The PDK used here is IHP SG13G2 with a modified .lib file: the timing, capacitance and power values were changed, while the .lef, .gds and wire RC files are unchanged. All results below are for the modified .lib, and differ from what the original PDK gives.

<file path="src/rtl/lsu_mem_initiator.sv">
`default_nettype none
// +--------------------------------------------------------------------------+
// | lsu_mem_initiator: single-outstanding load/store initiator that drives   |
// | the enable/write/byte_enable/busy data-memory interface.                 |
// | Revision: 1.0                                                            |
// +--------------------------------------------------------------------------+
module lsu_mem_initiator #(
  parameter int ADDR_WIDTH = 14,
  parameter int TIMEOUT    = 64
) (
  input  logic                  clk,
  input  logic                  reset,
  input  logic                  req_valid,
  output logic                  req_ready,
  input  logic                  req_write,
  input  logic [2:0]            req_funct3,
  input  logic [31:0]           req_addr,
  input  logic [31:0]           req_wdata,
  output logic                  resp_valid,
  output logic [31:0]           resp_data,
  output logic [1:0]            resp_error,
  output logic                  mem_enable,
  output logic                  mem_write,
  output logic [ADDR_WIDTH-1:0] mem_addr,
  output logic [3:0]            mem_byte_enable,
  output logic [31:0]           mem_wdata,
  input  logic [31:0]           mem_rdata,
  input  logic                  mem_busy
);

  typedef enum logic [1:0] {
    S_IDLE  = 2'd0,
    S_ISSUE = 2'd1,
    S_WAIT  = 2'd2,
    S_RESP  = 2'd3
  } state_t;

  localparam logic [7:0] TIMEOUT_LAST = 8'(TIMEOUT - 1);

  state_t      state;
  logic        op_write;
  logic [2:0]  op_funct3;
  logic [1:0]  op_lo;
  logic [7:0]  wait_cnt;

  logic        f3_legal;
  logic        misaligned;
  logic        fault;
  logic [3:0]  be_next;
  logic [31:0] wdata_next;

  assign req_ready = (state == S_IDLE);

  always_comb begin
    f3_legal   = 1'b0;
    be_next    = 4'b1111;
    wdata_next = req_wdata;
    case (req_funct3)
      3'b000, 3'b001, 3'b010: f3_legal = 1'b1;
      3'b100, 3'b101:         f3_legal = !req_write;
      default:                f3_legal = 1'b0;
    endcase
    misaligned = (((req_funct3 == 3'b001) || (req_funct3 == 3'b101)) && req_addr[0]) ||
                 ((req_funct3 == 3'b010) && (req_addr[1:0] != 2'b00));
    fault      = (req_addr[31:ADDR_WIDTH] != '0) || !f3_legal;
    case (req_funct3[1:0])
      2'b00: begin
        be_next    = 4'b0001 << req_addr[1:0];
        wdata_next = {4{req_wdata[7:0]}};
      end
      2'b01: begin
        be_next    = req_addr[1] ? 4'b1100 : 4'b0011;
        wdata_next = {2{req_wdata[15:0]}};
      end
      default: begin
        be_next    = 4'b1111;
        wdata_next = req_wdata;
      end
    endcase
  end

  // Shift the addressed lane down to bit 0, then sign/zero extend by funct3.
  function automatic logic [31:0] load_extract(input logic [2:0]  f3,
                                               input logic [1:0]  lo,
                                               input logic [31:0] rd);
    logic [31:0] s;
    s = rd >> {lo, 3'b000};
    case (f3)
      3'b000:  load_extract = {{24{s[7]}}, s[7:0]};
      3'b100:  load_extract = {24'd0, s[7:0]};
      3'b001:  load_extract = {{16{s[15]}}, s[15:0]};
      3'b101:  load_extract = {16'd0, s[15:0]};
      default: load_extract = rd;
    endcase
  endfunction

  always_ff @(posedge clk or negedge reset) begin
    if (!reset) begin
      state           <= S_IDLE;
      op_write        <= 1'b0;
      op_funct3       <= 3'b000;
      op_lo           <= 2'b00;
      wait_cnt        <= 8'd0;
      resp_valid      <= 1'b0;
      resp_data       <= 32'd0;
      resp_error      <= 2'b00;
      mem_enable      <= 1'b0;
      mem_write       <= 1'b0;
      mem_addr        <= '0;
      mem_byte_enable <= 4'b0000;
      mem_wdata       <= 32'd0;
    end else begin
      resp_valid <= 1'b0;
      case (state)
        S_IDLE: begin
          if (req_valid) begin
            op_write  <= req_write;
            op_funct3 <= req_funct3;
            op_lo     <= req_addr[1:0];
            if (misaligned || fault) begin
              state      <= S_RESP;
              resp_valid <= 1'b1;
              resp_data  <= 32'd0;
              resp_error <= misaligned ? 2'b01 : 2'b10;
            end else begin
              state           <= S_ISSUE;
              mem_enable      <= 1'b1;
              mem_write       <= req_write;
              mem_addr        <= req_addr[ADDR_WIDTH-1:0];
              mem_byte_enable <= be_next;
              mem_wdata       <= req_write ? wdata_next : 32'd0;
            end
          end
        end
        S_ISSUE: begin
          mem_enable <= 1'b0;
          mem_write  <= 1'b0;
          wait_cnt   <= 8'd0;
          state      <= S_WAIT;
        end
        S_WAIT: begin
          // Busy is not yet visible in the first WAIT cycle, so it cannot complete.
          if ((wait_cnt != 8'd0) && !mem_busy) begin
            state      <= S_RESP;
            resp_valid <= 1'b1;
            resp_error <= 2'b00;
            resp_data  <= op_write ? 32'd0 : load_extract(op_funct3, op_lo, mem_rdata);
          end else if (wait_cnt == TIMEOUT_LAST) begin
            state      <= S_RESP;
            resp_valid <= 1'b1;
            resp_error <= 2'b11;
            resp_data  <= 32'd0;
          end else begin
            wait_cnt <= wait_cnt + 8'd1;
          end
        end
        S_RESP: begin
          wait_cnt <= 8'd0;
          state    <= S_IDLE;
        end
        default: state <= S_IDLE;
      endcase
    end
  end

endmodule
`default_nettype wire

</file>
<file path="config.mk">
export PLATFORM = ihp-sg13g2
export DESIGN_NAME = lsu_mem_initiator
export DESIGN_NICKNAME = d
export VERILOG_FILES = /design/src/rtl/lsu_mem_initiator.sv
export SDC_FILE = /design/constraint.sdc
export NUM_CORES = 1
export LEC_CHECK = 0
export BUFFER_PORTS_ARGS = -buffer_cell sg13g2_buf_2
export CORE_MARGIN = 20
export CORE_UTILIZATION = 40
export DETAILED_ROUTE_END_ITERATION = 8
export LIB_FILES = /design/modified/sg13g2_stdcell_typ_1p20V_25C.lib
export PLACE_DENSITY = 0.61
export SYNTH_ARGS = -nofsm -noshare
export SYNTH_HDL_FRONTEND = slang
export SYNTH_SLANG_ARGS = --single-unit
</file>
<file path="constraint.sdc">
create_clock -name clk -period 2.1 [get_ports clk]
set_clock_uncertainty 0.15 [all_clocks]
set_input_delay 0.21 -clock clk [delete_from_list [all_inputs] [get_ports clk]]
set_output_delay 0.21 -clock clk [all_outputs]
set_load 0.02 [all_outputs]
</file>
<file path="ihp-sg13g2_excerpts/config.mk">
# Excerpt of ihp-sg13g2/config.mk
# A value set with ?= is a default, which the design's own settings replace.
export DONT_USE_CELLS += \
sg13g2_lgcp_1 \
sg13g2_sighold \
sg13g2_slgcp_1 \
sg13g2_dfrbp_2
export IO_PLACER_V ?= Metal2
export IO_PLACER_H ?= Metal3
export MIN_ROUTING_LAYER    ?= Metal2
export MAX_ROUTING_LAYER    ?= Metal5
</file>
<file path="ihp-sg13g2_excerpts/tech.lef">
# Excerpt of ihp-sg13g2/lef/sg13g2_tech.lef
LAYER Metal1
  TYPE ROUTING ;
  DIRECTION HORIZONTAL ;
  PITCH 0.42 ;
  WIDTH 0.16 ;
END Metal1
LAYER Metal2
  TYPE ROUTING ;
  DIRECTION VERTICAL ;
  PITCH 0.48 ;
  WIDTH 0.20 ;
END Metal2
LAYER Metal3
  TYPE ROUTING ;
  DIRECTION HORIZONTAL ;
  PITCH 0.42 ;
  WIDTH 0.20 ;
END Metal3
LAYER Metal4
  TYPE ROUTING ;
  DIRECTION VERTICAL ;
  PITCH 0.48 ;
  WIDTH 0.20 ;
END Metal4
LAYER Metal5
  TYPE ROUTING ;
  DIRECTION HORIZONTAL ;
  PITCH 0.42 ;
  WIDTH 0.20 ;
END Metal5
# Excerpt of ihp-sg13g2/lef/sg13g2_stdcell.lef
SITE CoreSite
  CLASS CORE ;
  SIZE 0.48 BY 3.78 ;
END CoreSite
</file>
<file path="ihp-sg13g2_excerpts/setRC.tcl">
# Excerpt of ihp-sg13g2/setRC.tcl
# kohm/um and pF/um, for estimates until the routed wires are extracted.
set_layer_rc -layer Metal2 -resistance 2.53519E-03 -capacitance 1.69121E-04
set_layer_rc -layer Metal3 -resistance 1.54329E-03 -capacitance 1.82832E-04
set_layer_rc -layer Metal4 -resistance 6.31424E-04 -capacitance 1.66454E-04
set_layer_rc -layer Metal5 -resistance 6.84051E-04 -capacitance 8.57431E-05
set_wire_rc -signal -resistance 2.07259E-03 -capacitance 1.73072E-04
set_wire_rc -clock -resistance 2.48603E-03 -capacitance 1.44812E-04
</file>
<file path="ihp-sg13g2_excerpts/modified/cells.lib">
/* modified .lib: these are not the original PDK's values */
/* An excerpt, not the whole library; the values are the modified ones that the flow read. It holds,
   for a selection of cell families, the type with the most total area after synthesis (run 1). It
   also covers part of the worst setup path after synthesis (run 1). Some of that path's arcs have
   their delay table, with only the index points near the path's slews and loads. Where several
   tables fit an arc's edges, the slowest sets its delay; tables that set no delay on this path are
   left out. Further tables are examples, with their first few index points only. Other cells,
   attributes and tables are omitted. */
/* /design/modified/sg13g2_stdcell_typ_1p20V_25C.lib (modified) */
library (sg13g2_stdcell_typ_1p20V_25C) {
  delay_model : table_lookup;
  capacitive_load_unit (1,pf);
  leakage_power_unit : "1pW";
  time_unit : "1ns";
  voltage_unit : "1V";
  nom_voltage : 1.2;
  power_lut_template (POWER_7x7ds1) {
    variable_1 : input_transition_time;
    variable_2 : total_output_net_capacitance;
  }
  lu_table_template (TIMING_DELAY_7x7ds1) {
    variable_1 : input_net_transition;
    variable_2 : total_output_net_capacitance;
  }
  power_lut_template (passive_POWER_7x1ds1) {
    variable_1 : input_transition_time;
  }
  cell (sg13g2_a221oi_1) {
    area : 14.5152;
    cell_leakage_power : 101.028;
    pin (Y) {
      direction : "output";
      function : "!((A1*A2)+(B1*B2)+C1)";
      max_capacitance : 0.3;
      timing () {
        related_pin : "B1";
        timing_sense : negative_unate;
        timing_type : combinational;
        when : "(A1 * !A2 * B2 * !C1)";
        cell_rise (TIMING_DELAY_7x7ds1) {
          index_1 ("0.0186, 0.0966");
          index_2 ("0.001, 0.0234, 0.039");
          values ( \
            "0.0648962, 0.201438, 0.294975", \
            "0.0830314, 0.221646, 0.315589" \
          );
        }
      }
    }
    pin (A1) {
      direction : "input";
      capacitance : 0.00442016;
    }
    pin (A2) {
      direction : "input";
      capacitance : 0.00447368;
    }
    pin (B1) {
      direction : "input";
      capacitance : 0.00435755;
    }
    pin (B2) {
      direction : "input";
      capacitance : 0.00450068;
    }
    pin (C1) {
      direction : "input";
      capacitance : 0.00425529;
    }
  }
  cell (sg13g2_and2_1) {
    area : 9.072;
    cell_leakage_power : 121.097;
    pin (X) {
      direction : "output";
      function : "(A*B)";
      max_capacitance : 0.3;
    }
    pin (A) {
      direction : "input";
      capacitance : 0.00284767;
    }
    pin (B) {
      direction : "input";
      capacitance : 0.00284045;
    }
  }
  cell (sg13g2_and3_1) {
    area : 12.7008;
    pin (X) {
      direction : "output";
      function : "(A*B*C)";
      max_capacitance : 0.3;
      timing () {
        related_pin : "C";
        timing_sense : positive_unate;
        timing_type : combinational;
        cell_fall (TIMING_DELAY_7x7ds1) {
          index_1 ("0.0186, 0.0966");
          index_2 ("0.001, 0.0234");
          values ( \
            "0.0490786, 0.0907437", \
            "0.0763946, 0.11857" \
          );
        }
      }
    }
    pin (A) {
      direction : "input";
      capacitance : 0.00284001;
    }
    pin (B) {
      direction : "input";
      capacitance : 0.00281614;
    }
    pin (C) {
      direction : "input";
      capacitance : 0.00282518;
    }
  }
  cell (sg13g2_buf_1) {
    area : 7.2576;
    cell_leakage_power : 73.9124;
    pin (X) {
      direction : "output";
      function : "A";
      max_capacitance : 0.3;
    }
    pin (A) {
      direction : "input";
      capacitance : 0.0026708;
    }
  }
  cell (sg13g2_buf_4) {
    area : 14.5152;
    pin (X) {
      direction : "output";
      function : "A";
      max_capacitance : 1.2;
      timing () {
        related_pin : "A";
        timing_sense : positive_unate;
        timing_type : combinational;
        cell_fall (TIMING_DELAY_7x7ds1) {
          index_1 ("0.0186, 0.0966");
          index_2 ("0.001, 0.0936, 0.156");
          values ( \
            "0.0424623, 0.0861193, 0.1102", \
            "0.0678947, 0.112237, 0.136425" \
          );
        }
      }
    }
    pin (A) {
      direction : "input";
      capacitance : 0.00436854;
    }
  }
  cell (sg13g2_dfrbpq_1) {
    area : 48.9888;
    cell_leakage_power : 541.147;
    pin (Q) {
      direction : "output";
      function : "IQ";
      max_capacitance : 0.3;
      timing () {
        related_pin : "CLK";
        timing_sense : non_unate;
        timing_type : rising_edge;
        cell_rise (TIMING_DELAY_7x7ds1) {
          index_1 ("0.0186, 0.0966");
          index_2 ("0.001, 0.0234");
          values ( \
            "0.126613, 0.17946", \
            "0.157045, 0.210359" \
          );
        }
      }
    }
    pin (CLK) {
      direction : "input";
      capacitance : 0.00379446;
      internal_power () {
        rise_power (passive_POWER_7x1ds1) {
          index_1 ("0.0186, 0.0966, 0.174");
          values ( \
            "0.00718042, 0.00692933, 0.00694648" \
          );
        }
      }
    }
    pin (D) {
      direction : "input";
      capacitance : 0.00194488;
    }
    pin (RESET_B) {
      direction : "input";
      capacitance : 0.00696872;
    }
    ff (IQ,IQN) {
      clear : "RESET_B'";
      clocked_on : "CLK";
      next_state : "D";
    }
  }
  cell (sg13g2_inv_1) {
    area : 5.4432;
    cell_leakage_power : 57.3329;
    pin (Y) {
      direction : "output";
      function : "!(A)";
      max_capacitance : 0.3;
      timing () {
        related_pin : "A";
        timing_sense : negative_unate;
        timing_type : combinational;
        cell_rise (TIMING_DELAY_7x7ds1) {
          index_1 ("0.0186, 0.0966, 0.174");
          index_2 ("0.001, 0.0234, 0.039");
          values ( \
            "0.01748, 0.0721624, 0.108916", \
            "0.0338584, 0.108272, 0.146491", \
            "0.0420404, 0.136876, 0.179551" \
          );
        }
      }
    }
    pin (A) {
      direction : "input";
      capacitance : 0.00410045;
    }
  }
  cell (sg13g2_mux2_1) {
    area : 18.144;
    cell_leakage_power : 150.267;
    pin (X) {
      direction : "output";
      function : "(!S*A0)+(S*A1)";
      max_capacitance : 0.3;
      internal_power () {
        related_pin : "S";
        rise_power (POWER_7x7ds1) {
          index_1 ("0.0186, 0.0966, 0.174");
          index_2 ("0.001, 0.0234, 0.039");
          values ( \
            "0.0084414, 0.00879535, 0.00882093", \
            "0.00835645, 0.00869246, 0.00874677", \
            "0.00832743, 0.0085976, 0.00865489" \
          );
        }
      }
    }
    pin (A0) {
      direction : "input";
      capacitance : 0.00378155;
    }
    pin (A1) {
      direction : "input";
      capacitance : 0.00392307;
    }
    pin (S) {
      direction : "input";
      capacitance : 0.00686842;
    }
  }
  cell (sg13g2_mux2_2) {
    area : 19.9584;
    pin (X) {
      direction : "output";
      function : "(!S*A0)+(S*A1)";
      max_capacitance : 0.6;
      timing () {
        related_pin : "S";
        timing_sense : negative_unate;
        timing_type : combinational;
        when : "(A0 * !A1)";
        cell_fall (TIMING_DELAY_7x7ds1) {
          index_1 ("0.0186, 0.0966");
          index_2 ("0.001, 0.0468, 0.078");
          values ( \
            "0.103974, 0.15506, 0.179784", \
            "0.125656, 0.176906, 0.201502" \
          );
        }
      }
    }
    pin (A0) {
      direction : "input";
      capacitance : 0.00377003;
    }
    pin (A1) {
      direction : "input";
      capacitance : 0.00391037;
    }
    pin (S) {
      direction : "input";
      capacitance : 0.00685736;
    }
  }
  cell (sg13g2_nand3b_1) {
    area : 12.7008;
    cell_leakage_power : 150.667;
    pin (Y) {
      direction : "output";
      function : "!(!A_N*B*C)";
      max_capacitance : 0.3;
    }
    pin (A_N) {
      direction : "input";
      capacitance : 0.00264485;
    }
    pin (B) {
      direction : "input";
      capacitance : 0.00353798;
    }
    pin (C) {
      direction : "input";
      capacitance : 0.00355791;
    }
  }
  cell (sg13g2_nand4_1) {
    area : 10.8864;
    pin (Y) {
      direction : "output";
      function : "!(A*B*C*D)";
      max_capacitance : 0.3;
      timing () {
        related_pin : "D";
        timing_sense : negative_unate;
        timing_type : combinational;
        cell_fall (TIMING_DELAY_7x7ds1) {
          index_1 ("0.0186, 0.0966");
          index_2 ("0.001, 0.0234");
          values ( \
            "0.045626, 0.14349", \
            "0.0598367, 0.159492" \
          );
        }
      }
    }
    pin (A) {
      direction : "input";
      capacitance : 0.00341653;
    }
    pin (B) {
      direction : "input";
      capacitance : 0.0035823;
    }
    pin (C) {
      direction : "input";
      capacitance : 0.00360459;
    }
    pin (D) {
      direction : "input";
      capacitance : 0.00356921;
    }
  }
  cell (sg13g2_nor2_1) {
    area : 7.2576;
    cell_leakage_power : 51.4126;
    pin (Y) {
      direction : "output";
      function : "!(A+B)";
      max_capacitance : 0.3;
      timing () {
        related_pin : "A";
        timing_sense : negative_unate;
        timing_type : combinational;
        cell_rise (TIMING_DELAY_7x7ds1) {
          index_1 ("0.0186, 0.0966");
          index_2 ("0.001, 0.0234");
          values ( \
            "0.0234908, 0.0968335", \
            "0.0367419, 0.114262" \
          );
        }
      }
    }
    pin (A) {
      direction : "input";
      capacitance : 0.00440899;
    }
    pin (B) {
      direction : "input";
      capacitance : 0.00423264;
    }
  }
  cell (sg13g2_o21ai_1) {
    area : 9.072;
    cell_leakage_power : 132.972;
    pin (Y) {
      direction : "output";
      function : "!((A1+A2)*B1)";
      max_capacitance : 0.3;
      timing () {
        related_pin : "A1";
        timing_sense : negative_unate;
        timing_type : combinational;
        cell_rise (TIMING_DELAY_7x7ds1) {
          index_1 ("0.0186, 0.0966, 0.174");
          index_2 ("0.001, 0.0234");
          values ( \
            "0.0574837, 0.192319", \
            "0.0819995, 0.220188", \
            "0.0979402, 0.244038" \
          );
        }
      }
      internal_power () {
        related_pin : "B1";
        rise_power (POWER_7x7ds1) {
          index_1 ("0.0186, 0.0966");
          index_2 ("0.001, 0.0234, 0.039");
          values ( \
            "0.000897593, 0.00116979, 0.00116575", \
            "0.000816306, 0.00104469, 0.00106534" \
          );
        }
      }
    }
    pin (A1) {
      direction : "input";
      capacitance : 0.00428187;
    }
    pin (A2) {
      direction : "input";
      capacitance : 0.00424256;
    }
    pin (B1) {
      direction : "input";
      capacitance : 0.00407623;
    }
  }
  cell (sg13g2_or4_1) {
    area : 14.5152;
    cell_leakage_power : 115.421;
    pin (X) {
      direction : "output";
      function : "(A+B+C+D)";
      max_capacitance : 0.3;
      timing () {
        related_pin : "C";
        timing_sense : positive_unate;
        timing_type : combinational;
        cell_fall (TIMING_DELAY_7x7ds1) {
          index_1 ("0.0186, 0.0966, 0.174");
          index_2 ("0.001, 0.0234");
          values ( \
            "0.103068, 0.156784", \
            "0.118956, 0.173069", \
            "0.132203, 0.186845" \
          );
        }
      }
    }
    pin (A) {
      direction : "input";
      capacitance : 0.00341596;
    }
    pin (B) {
      direction : "input";
      capacitance : 0.00329624;
    }
    pin (C) {
      direction : "input";
      capacitance : 0.00325299;
    }
    pin (D) {
      direction : "input";
      capacitance : 0.00314462;
    }
  }
  cell (sg13g2_xor2_1) {
    area : 14.5152;
    cell_leakage_power : 242.11;
    pin (X) {
      direction : "output";
      function : "(A^B)";
      max_capacitance : 0.3;
      timing () {
        related_pin : "A";
        timing_sense : non_unate;
        timing_type : combinational;
        cell_rise (TIMING_DELAY_7x7ds1) {
          index_1 ("0.0186, 0.0966");
          index_2 ("0.001, 0.0234");
          values ( \
            "0.0422829, 0.13728", \
            "0.0628845, 0.161112" \
          );
        }
      }
    }
    pin (A) {
      direction : "input";
      capacitance : 0.00792847;
    }
    pin (B) {
      direction : "input";
      capacitance : 0.00708714;
    }
  }
}
</file>
The following results are with the modified .lib, not the original.
## Use of the excerpt's cells after synthesis (run 1)

Instances and area:

| cell type | count | area (sq um) |
|---|---|---|
| dfrbpq_1 | 103 | 5045.8 |
| mux2_1 | 75 | 1360.8 |
| o21ai_1 | 77 | 698.5 |
| and2_1 | 56 | 508.0 |
| nand3b_1 | 21 | 266.7 |
| inv_1 | 48 | 261.3 |
| nor2_1 | 25 | 181.4 |
| buf_1 | 22 | 159.7 |
| a221oi_1 | 9 | 130.6 |
| buf_4 | 7 | 101.6 |
| nand4_1 | 9 | 98.0 |
| xor2_1 | 4 | 58.1 |
| mux2_2 | 2 | 39.9 |
| or4_1 | 1 | 14.5 |
| and3_1 | 1 | 12.7 |
| other types (20) | 108 | 1226.2 |
| all cells | 568 | 10164.0 |

## Cell delays on the worst setup path before layout (run 1)

Ideal clock, no wire load.

- Path kind: flip-flop to flip-flop
- Clock arrival at the launching flip-flop: 0.0000 ns

Arcs:

| cell type | arc | transitions | input slew (ns) | load (pF) | cell delay (ns) | output arrival (ns) |
|---|---|---|---|---|---|---|
| dfrbpq_1 | CLK -> Q | rise -> rise | 0.0000 | 0.0103 | 0.1412 | 0.1412 |
| buf_8 | A -> X | rise -> rise | 0.0427 | 0.0262 | 0.0527 | 0.1939 |
| nand4_1 | D -> Y | rise -> fall | 0.0188 | 0.0076 | 0.0746 | 0.2685 |
| or4_1 | C -> X | fall -> fall | 0.0688 | 0.0130 | 0.1423 | 0.4108 |
| and3_1 | C -> X | fall -> fall | 0.0460 | 0.0042 | 0.0646 | 0.4754 |
| buf_4 | A -> X | fall -> fall | 0.0188 | 0.0185 | 0.0508 | 0.5262 |
| a221oi_1 | B1 -> Y | fall -> rise | 0.0198 | 0.0103 | 0.1217 | 0.6480 |
| buf_8 | A -> X | rise -> rise | 0.1340 | 0.0931 | 0.0970 | 0.7450 |
| mux2_2 | S -> X | rise -> fall | 0.0425 | 0.0020 | 0.1117 | 0.8566 |

- Data arrival time: 0.8566 ns
- Required time: 1.8537 ns
- Slack: 0.9971 ns

The following results are with the modified .lib, not the original.
==> results of run 1 <==
-- per-stage QoR --
stage | power [mW] | utilization | hold slack, ps | setup WS [ps]
finish | 5.36 | 0.523 | 10.4 | 668
global route | 5.66 | 0.523 | 0.748 | 599
CTS | 5.41 | 0.522 | 1.13 | 672
detailed placement | 3.96 | 0.480 | 84.3 | 606
global placement | 3.93 | 0.480 | 81.9 | 614
floorplan | 3.54 | - | 83.6 | 997
-- sequential cells by signal, indices dropped and copies added (netlist names), 2 cells and up --
name,count
mem_wdata,32
resp_data,32
mem_addr,14
wait_cnt,8
mem_byte_enable,4
op_funct3,3
op_lo,2
resp_error,2
state,2
-- power breakdown --
group / switching (mW) / internal [mW]
combinational: 1.16 / 0.529
sequential: 0.208 / 2.06
clock: 0.702 / 0.710
-- worst max path at each step --
| stage | slack, ps | to | startpoint | depth (start not counted) |
|---|---|---|---|---|
| 2_1_floorplan | 1000 | resp_error[0]$_DFFE_PN0P_ | wait_cnt[0]$_DFFE_PN0P_ | 8 |
| 3_3_place_gp | 610 | mem_addr[2]$_DFFE_PN0P_ | req_funct3[0] | 9 |
| 3_5_place_dp | 610 | mem_addr[5]$_DFFE_PN0P_ | req_funct3[0] | 9 |
| 4_1_cts | 670 | mem_byte_enable[3]$_DFFE_PN0P_ | req_funct3[2] | 9 |
| 5_1_grt | 600 | mem_addr[3]$_DFFE_PN0P_ | req_funct3[2] | 9 |
| 6_report | 670 | mem_addr[3]$_DFFE_PN0P_ | req_funct3[2] | 9 |
-- critical path, stage by stage --
cell and delay (ps):
dlygate4sd3_1 250, buf_2 60, nor2_1 50, nor2_1 40
nor3_1 140, nand4_1 280, buf_1 140, buf_2 120
mux2_1 100
-- routing by layer --
layer / vias to the layer above / routed length, um / share of wire
Metal2: 2179 / 12900 / 0.54
Metal1: 2541 / - / -
Metal5: - / 0 / 0
Metal4: 0 / 444 / 0.018
Metal3: 88 / 10700 / 0.44
-- kinds of logic (layout without fill, tap and decap cells) --
| group | count (synthesis) | after routing |
|---|---|---|
| compound gates | 112 | 112 |
| buf+inv | 91 | 346 |
| simple gates | 179 | 179 |
| xor+xnor | 5 | 5 |
| flops | 103 | 103 |
| mux | 78 | 78 |
-- cell type report --
| type | instances | share of cell area |
|---|---|---|
| clock inverter | 9 | 0.00380 |
| timing repair buffer | 271 | 0.191 |
| sequential | 103 | 0.392 |
| inverter | 49 | 0.0208 |
| clock buffer | 17 | 0.0582 |
| multi-input combinational | 374 | 0.334 |
-- layout by cell type, fill, tap and decap left out, types with 4 or more instances in the layout --
cell type / n
a21oi_1: 10
nand2_1: 20
dfrbpq_1: 103
nor3_1: 5
buf_2: 194
nor4_1: 6
inv_1: 57
nand3b_1: 21
mux2_1: 75
nand3_1: 13
dlygate4sd3_1: 16
buf_1: 61
nor2b_1: 15
a221oi_1: 9
and2_1: 56
a21o_1: 8
buf_16: 16
nand4_1: 9
o21ai_1: 77
nor2_1: 25
a22oi_1: 8
xor2_1: 4
==> flow_summary_export.csv, run 1 <==
group,metric,value,unit
global_routing,grt_antenna_before_repair,0,
status,status,"finished, violations left",
yosys,synth_comb_area_leader,"simple AND/OR/NAND/NOR gates",
clock_network,root_buffer,"buf_8",
yosys,synth-compound-area-share,0.109,
yosys,ys.flop_type,"dfrbpq_1",
timing,timing.fmax,0.698,GHz
drt,ant_nets,0,
finish,fill_cells,1392,
yosys,ys_seq_area_frac,0.496,
placed_design,io_buffers,191,
drt,drt_iter0_drc,273,
setup_path,worstRegToRegCells,6,
clock_network,numCtsBuffers,17,
timing,drv_slew,0,
finish,regArea,5050,um^2
finish,nets,920,
die,core_area,24600,um^2
drt,drcViolationCount,0,
clock_network,post_cts_resize_count,0,
yosys,syn_area_per_cell,17.9,um^2
setup_path,endpoint_kind,"flop",
drt,drtPass1Iterations,4,
die,ios,192,
clock_network,cts_setup_buffers,0,
global_routing,busiest_layer,"Metal2",
yosys,synth_common_cells,"dfrbpq_1, o21ai_1, mux2_1",
clock_network,hold_buffers,15,
setup_path,worst_ep_required_time,2070,ps
global_routing,grt_pass1_vias,5107,
timing,hold_violations,0,
finish,synthToLayoutAreaGrowth,26.7,%
timing,drv_fanout,1,
hold_path,holdPathStages,3,
finish,drive_above_1_share,0.262,
timing,finalSetupTns,0,ps
finish,multi_input_comb_area,4300,um^2
power,irDropWorstVdd,7290,uV
yosys,ys_ff_latch,103,
die,die_w,199,um
timing,max_slew_margin,0.837,
yosys,post-synth-top-count-cell,"dfrbpq_1",
global_routing,gr-total-overflow,0,
yosys,netlist.top_cell.by_area,"dfrbpq_1",
global_routing,globalRoutemetal4Util,0.000900,
die,die_h,199,um
setup_path,critPathArrivalTime,1400,ps
die,n_tap_cell,0,
setup_path,r2r_start,"wait_cnt[0]$_DFFE_PN0P_",
drt,finalWirelength,24100,um
clock_network,clk_latency,210,ps
timing,worst_pin_slew,410,ps
yosys,synth_mux_area_frac,0.142,
placed_design,dpl.hpwl,19700,um
timing,rsz0062_at_grt,"false",
placed_design,routabilityCongestion,0.600,
yosys,yosys-top-cells-area,"dfrbpq_1, mux2_1, o21ai_1",
setup_path,criticalPathCategory,"input pin to flop",
power,p_per_area,417,nW/um^2
drt,vias_per_cell,5.84,
status,violations,"max-fanout violations",
clock_network,numClockSinks,103,
yosys,synth_nets,672,
finish,stdcell_area,12900,um^2
yosys,synthCells,568,
die,initial_core_util,0.413,
timing,period_share,0.682,
timing,period_minus_slack,1430,ps
yosys,yosys.area_share.xor_xnor,0.00714,
global_routing,use_metal3,0.127,
clock_network,cts_tree,"built",
global_routing,grt_max_degree,17,
yosys,synth_top_area_share,0.496,
timing,setup_viol,0,
global_routing,gr-usage-metal2,0.204,
yosys,synth-simple-area-share,0.166,
setup_path,reg2reg_slack,710,ps
power,leakage,799,nW
drt,vias,4808,
global_routing,grt_usage,0.0806,
yosys,syn-cell-area,10200,um^2
die,rows,41,
yosys,synth_cell_types,35,
die,dieArea,39800,um^2
setup_path,cp-start-kind,"input pin",
job,cap_violations,0,
clock_network,clkTransAtPathRegs,20,ps
hold_path,hold_class,"input pin to flop",
hold_path,hold_start,"req_addr[1]",
global_routing,grt_first_pass_wirelength,36000,um
drt,detail_route.wl_per_cell,29.3,um
finish,stdcell_count,823,
clock_network,clk_path_buf_depth,2,
finish,antenna_cells,0,
placed_design,dp_cells,781,
setup_path,r2r_end,"resp_error[1]$_DFFE_PN0P_",
clock_network,htreeDepth,4,
hold_path,min_to,"op_lo[1]$_DFFE_PN0P_",
placed_design,dpl_cell_area,11800,um^2
yosys,yosysWarnings,1,
setup_path,path_max_fanout,8,
No activity file was read; power rests on OpenSTA's default activity.
==> run 2: changes to the inputs <==
clock period = 1.4 ns   (was 2.1 ns; I/O delays follow)
The following results are with the modified .lib, not the original.
==> run 2 against run 1 <==
Net effect: the flow still finishes with violations (max-fanout violations); global-route usage increased by 0.32 points; non-clock buffer count increased by 44; die area unchanged; hold slack improved by 14 ps; total power increased by 52%; clock power increased by 50%; design area increased by 5.0%; clock-buffer cell count unchanged; worst setup slack got worse by 560 ps; cell count increased by 5.3%; first-iteration DRC count decreased by 29%; via count increased by 3.6%.
==> flow_summary_export.csv, run 2 (same netlist as run 1, synthesis figures left out) <==
group,metric,value,unit
clock_network,post_cts_resize_count,0,
drt,drt_iter0_drc,194,
job,cap_violations,0,
finish,layout_commonest_cell,"buf_2",
placed_design,routabilityCongestion,0.604,
power,leakage,765,nW
clock_network,root_buffer,"buf_8",
setup_path,path_max_fanout,8,
timing,hold_violations,0,
finish,antenna_cells,0,
global_routing,grt_max_degree,17,
placed_design,dp_cells,790,
placed_design,dpl.hpwl,20200,um
timing,drv_fanout,1,
finish,stdcell_count,867,
drt,drcViolationCount,0,
placed_design,pre_cts_ws,145,ps
finish,final_util,0.549,
drt,finalWirelength,24900,um
die,die_w,199,um
finish,synthToLayoutAreaGrowth,33.1,%
clock_network,htreeDepth,4,
clock_network,clk_latency,210,ps
finish,nets,964,
drt,ant_nets,0,
timing,period_share,0.923,
setup_path,criticalPathCategory,"flop to flop",
timing,setup_viol,0,
die,die_h,199,um
power,irDropWorstVdd,9280,uV
setup_path,endpoint_kind,"flop",
status,violations,"max-fanout violations",
setup_path,cp-start-kind,"flop",
finish,drive_above_1_share,0.263,
clock_network,numCtsBuffers,17,
timing,timing.fmax,0.774,GHz
drt,drtPass1Iterations,5,
timing,drv_slew,0,
die,initial_core_util,0.413,
global_routing,grt_usage,0.0838,
clock_network,numClockSinks,103,
drt,dr_wl_metal4,584,um
timing,max_slew_margin,0.863,
global_routing,grt_pass1_vias,5334,
timing,worst_pin_slew,343,ps
drt,vias,4981,
drt,wl_metal2,13200,um
global_routing,grt_first_pass_wirelength,37500,um
global_routing,grt_antenna_before_repair,0,
die,rows,41,
finish,final_cell_mix,"buf_2, dfrbpq_1, o21ai_1",
die,dieArea,39800,um^2
setup_path,worst_ep_required_time,1350,ps
drt,detail_route.wl_per_cell,28.7,um
die,ios,192,
timing,finalSetupTns,0,ps
placed_design,io_buffers,191,
drt,metal3WireLength,11200,um
power,p_per_area,602,nW/um^2
timing,period_minus_slack,1290,ps
timing,rsz0062_at_grt,"false",
drt,vias_per_cell,5.75,
timing,layout_setup_ws,107,ps
clock_network,clkTransAtPathRegs,20,ps
status,status,"finished, violations left",
finish,reg_top3,"mem_wdata x32, resp_data x32, mem_addr x14",
die,n_tap_cell,0,
clock_network,cts_tree,"built",
setup_path,critPathArrivalTime,1250,ps
hold_path,hold_class,"input pin to flop",
drt,topRoutingLayerUsed,"Metal4",
die,core_area,24600,um^2
global_routing,gr-total-overflow,0,
clock_network,clk_path_buf_depth,2,
-- run 2: cell types whose count changed in the layout (fill, tap and decap cells not counted), sizes merged --
cell,delta
buf,+12
dlygate4sd3,+32
-- run 2: layout make-up --
type	instances	area, um^2
clock buffers	17	749
repair buffers	315	3110
multi-input cells	374	4300
fillers	1358	11100
flip-flops and latches	103	5050
clock inverters	9	49.0
inverters	49	269
-- run 2: worst paths after layout --
path / from / end / slack (ps) / cells past startpoint
worst max-delay path: op_lo[1]$_DFFE_PN0P_ / resp_data[5]$_DFFE_PN0P_ / 110 / 8
worst min-delay path: req_wdata[27] / mem_wdata[27]$_DFFE_PN0P_ / 20 / 5
worst max register to register: op_lo[1]$_DFFE_PN0P_ / resp_data[5]$_DFFE_PN0P_ / 110 / 8
worst min register to register: mem_addr[7]$_DFFE_PN0P_ / mem_addr[7]$_DFFE_PN0P_ / 90 / 1
max in group asynchronous: reset / mem_wdata[26]$_DFFE_PN0P_ / 520 / 4
min in group asynchronous: reset / mem_addr[11]$_DFFE_PN0P_ / 220 / 2
-- run 2: timing repair --
item / in CTS / in global routing
hold buffers: 48 / 0
setup endpoints to repair: 0 / 4
setup buffers: 0 / 3
hold endpoints to repair: 49 / 0
-- run 2: layer usage --
layer,vias to the layer above,GRT usage
Metal3,107,0.132
Metal1,2619,-
Metal5,-,0
Metal2,2255,0.212
Metal4,0,0.000225
-- run 2: worst max-delay path: stages, from the launching register on --
cell and delay (ps):
dfrbpq_1 190, buf_1 130, nor2_1 50, nor2_1 120, buf_1 150, nor2_1 30, nand3b_1 60, dlygate4sd3_1 260
o21ai_1 40
-- run 2: power by group --
group          switching (mW)  internal, mW
clock network            1.04          1.07
registers               0.326          3.09
logic                    1.75         0.871
total                    3.12          5.03
-- run 2: stage by stage --
step	hold WS [ps]	area (um^2)	total power [mW]
after floorplan	64.0	10200	5.30
after global placement	79.3	11900	5.92
after detailed placement	85.1	11900	5.97
after CTS	0.865	13500	8.21
after global routing	3.78	13500	8.63
final	24.0	13500	8.14
==> run 3: changes to the inputs <==
clock period = 1.6 ns   (was 1.4 ns; I/O delays follow)
The following results are with the modified .lib, not the original.
==> run 3 against run 2 <==
Net effect: the run still ends with max-fanout violations unresolved; design area decreased by 1.5%; hold slack improved by 13 ps; non-clock buffer count decreased by 16; fmax decreased by 2.0%; via count decreased by 0.66%; critical endpoint is now resp_data[27]$_DFFE_PN0P_.
==> flow_summary_export.csv, run 3 (same netlist as run 1, synthesis figures left out) <==
group,metric,value,unit
clock_network,root_buffer,"buf_8",
global_routing,grt_first_pass_wirelength,36500,um
timing,period_minus_slack,1320,ps
global_routing,grt_usage,0.0820,
clock_network,clkTransAtPathRegs,20,ps
global_routing,gr-total-overflow,0,
placed_design,pre_cts_ws,267,ps
placed_design,dpl_cell_area,11900,um^2
setup_path,path_max_fanout,8,
global_routing,grt_antenna_before_repair,0,
drt,wl_metal2,13000,um
clock_network,cts_setup_buffers,0,
finish,stdcell_area,13300,um^2
die,core_area,24600,um^2
setup_path,reg2reg_slack,280,ps
die,initial_core_util,0.413,
drt,detail_route.wl_per_cell,28.7,um
die,ios,192,
status,violations,"max-fanout violations",
timing,rsz0062_at_grt,"false",
timing,layout_setup_ws,281,ps
drt,vias_per_cell,5.81,
setup_path,critPathArrivalTime,1280,ps
timing,max_slew_margin,0.844,
drt,drtPass1Iterations,4,
timing,hold_violations,0,
finish,synthToLayoutAreaGrowth,31.1,%
drt,finalWirelength,24500,um
status,status,"finished, violations left",
finish,antenna_cells,0,
die,n_tap_cell,0,
finish,layout_commonest_cell,"buf_2",
timing,setup_viol,0,
power,p_per_area,531,nW/um^2
die,die_w,199,um
clock_network,numCtsBuffers,17,
drt,dr_wl_metal4,643,um
timing,drv_slew,0,
finish,drive_above_1_share,0.257,
timing,worst_pin_slew,390,ps
finish,reg_top3,"mem_wdata x32, resp_data x32, mem_addr x14",
drt,drcViolationCount,0,
die,dieArea,39800,um^2
power,leakage,779,nW
drt,vias,4948,
placed_design,io_buffers,191,
power,irDropWorstVdd,11600,uV
drt,metal3WireLength,10800,um
clock_network,clk_path_buf_depth,2,
clock_network,numClockSinks,103,
hold_path,hold_class,"input pin to flop",
finish,final_cell_mix,"buf_2, dfrbpq_1, o21ai_1",
die,die_h,199,um
power,power,7.07,mW
placed_design,dpl.hpwl,19700,um
setup_path,endpoint_kind,"flop",
clock_network,cts_tree,"built",
finish,nets,948,
global_routing,grt_max_degree,17,
setup_path,cp-start-kind,"flop",
die,rows,41,
timing,period_share,0.824,
drt,ant_nets,0,
timing,finalSetupTns,0,ps
setup_path,worst_ep_required_time,1560,ps
placed_design,routabilityCongestion,0.587,
timing,drv_fanout,1,
global_routing,grt_pass1_vias,5210,
timing,timing.fmax,0.758,GHz
drt,drt_iter0_drc,286,
clock_network,htreeDepth,4,
clock_network,clk_latency,210,ps
setup_path,criticalPathCategory,"flop to flop",
clock_network,hold_buffers,40,
job,cap_violations,0,
clock_network,post_cts_resize_count,0,
run 3: cell types whose count changed in the layout (fill, tap and decap cells not counted), sizes merged:
cell,before,now
dlygate4sd3,48,41
buf,284,275
run 3: final cells by class:
cell class                 count  area [um^2]
timing repair buffer         299         2900
fill                        1350        11300
inverter                      49          269
multi-input combinational    374         4300
sequential                   103         5050
clock buffer                  17          749
clock inverter                 9         49.0
run 3: through the flow:
step / cells / util / hold slack, ps
floorplan: 568 / - / 83.6
global placement: 784 / 0.481 / 81.3
detailed placement: 784 / 0.481 / 83.3
CTS: 850 / 0.540 / 11.5
global route: 851 / 0.541 / 1.87
finish: 851 / 0.541 / 37.5
run 3: report_power, final:
group	switching, mW	internal [mW]
clock network	0.916	0.933
logic	1.53	0.727
registers	0.260	2.70
run 3: worst max-delay path, cell delays in order, from the launching register on:
cell	delay, ps
dfrbpq_1	210
nand4_1	110
or4_1	160
and3_1	110
a221oi_1	160
buf_2	120
buf_1	140
o21ai_1	80
run 3: worst paths after layout:
check                                     startpoint                        end  depth (start not counted)
max                          wait_cnt[0]$_DFFE_PN0P_  resp_data[27]$_DFFE_PN0P_                          7
min reg2reg                mem_wdata[16]$_DFFE_PN0P_  mem_wdata[16]$_DFFE_PN0P_                          1
max reg2reg                  wait_cnt[0]$_DFFE_PN0P_  resp_data[27]$_DFFE_PN0P_                          7
max in group asynchronous                      reset  mem_wdata[18]$_DFFE_PN0P_                          4
min in group asynchronous                      reset  resp_data[14]$_DFFE_PN0P_                          2
min                                     req_addr[31]     mem_enable$_DFFE_PN0P_                          6
run 3: per-layer routing:
metal | GRT usage | vias to the layer above | share of wire
Metal5 | 0 | - | 0
Metal4 | 0.00135 | 0 | 0.026
Metal3 | 0.128 | 115 | 0.44
Metal2 | 0.208 | 2243 | 0.53
Metal1 | - | 2590 | -
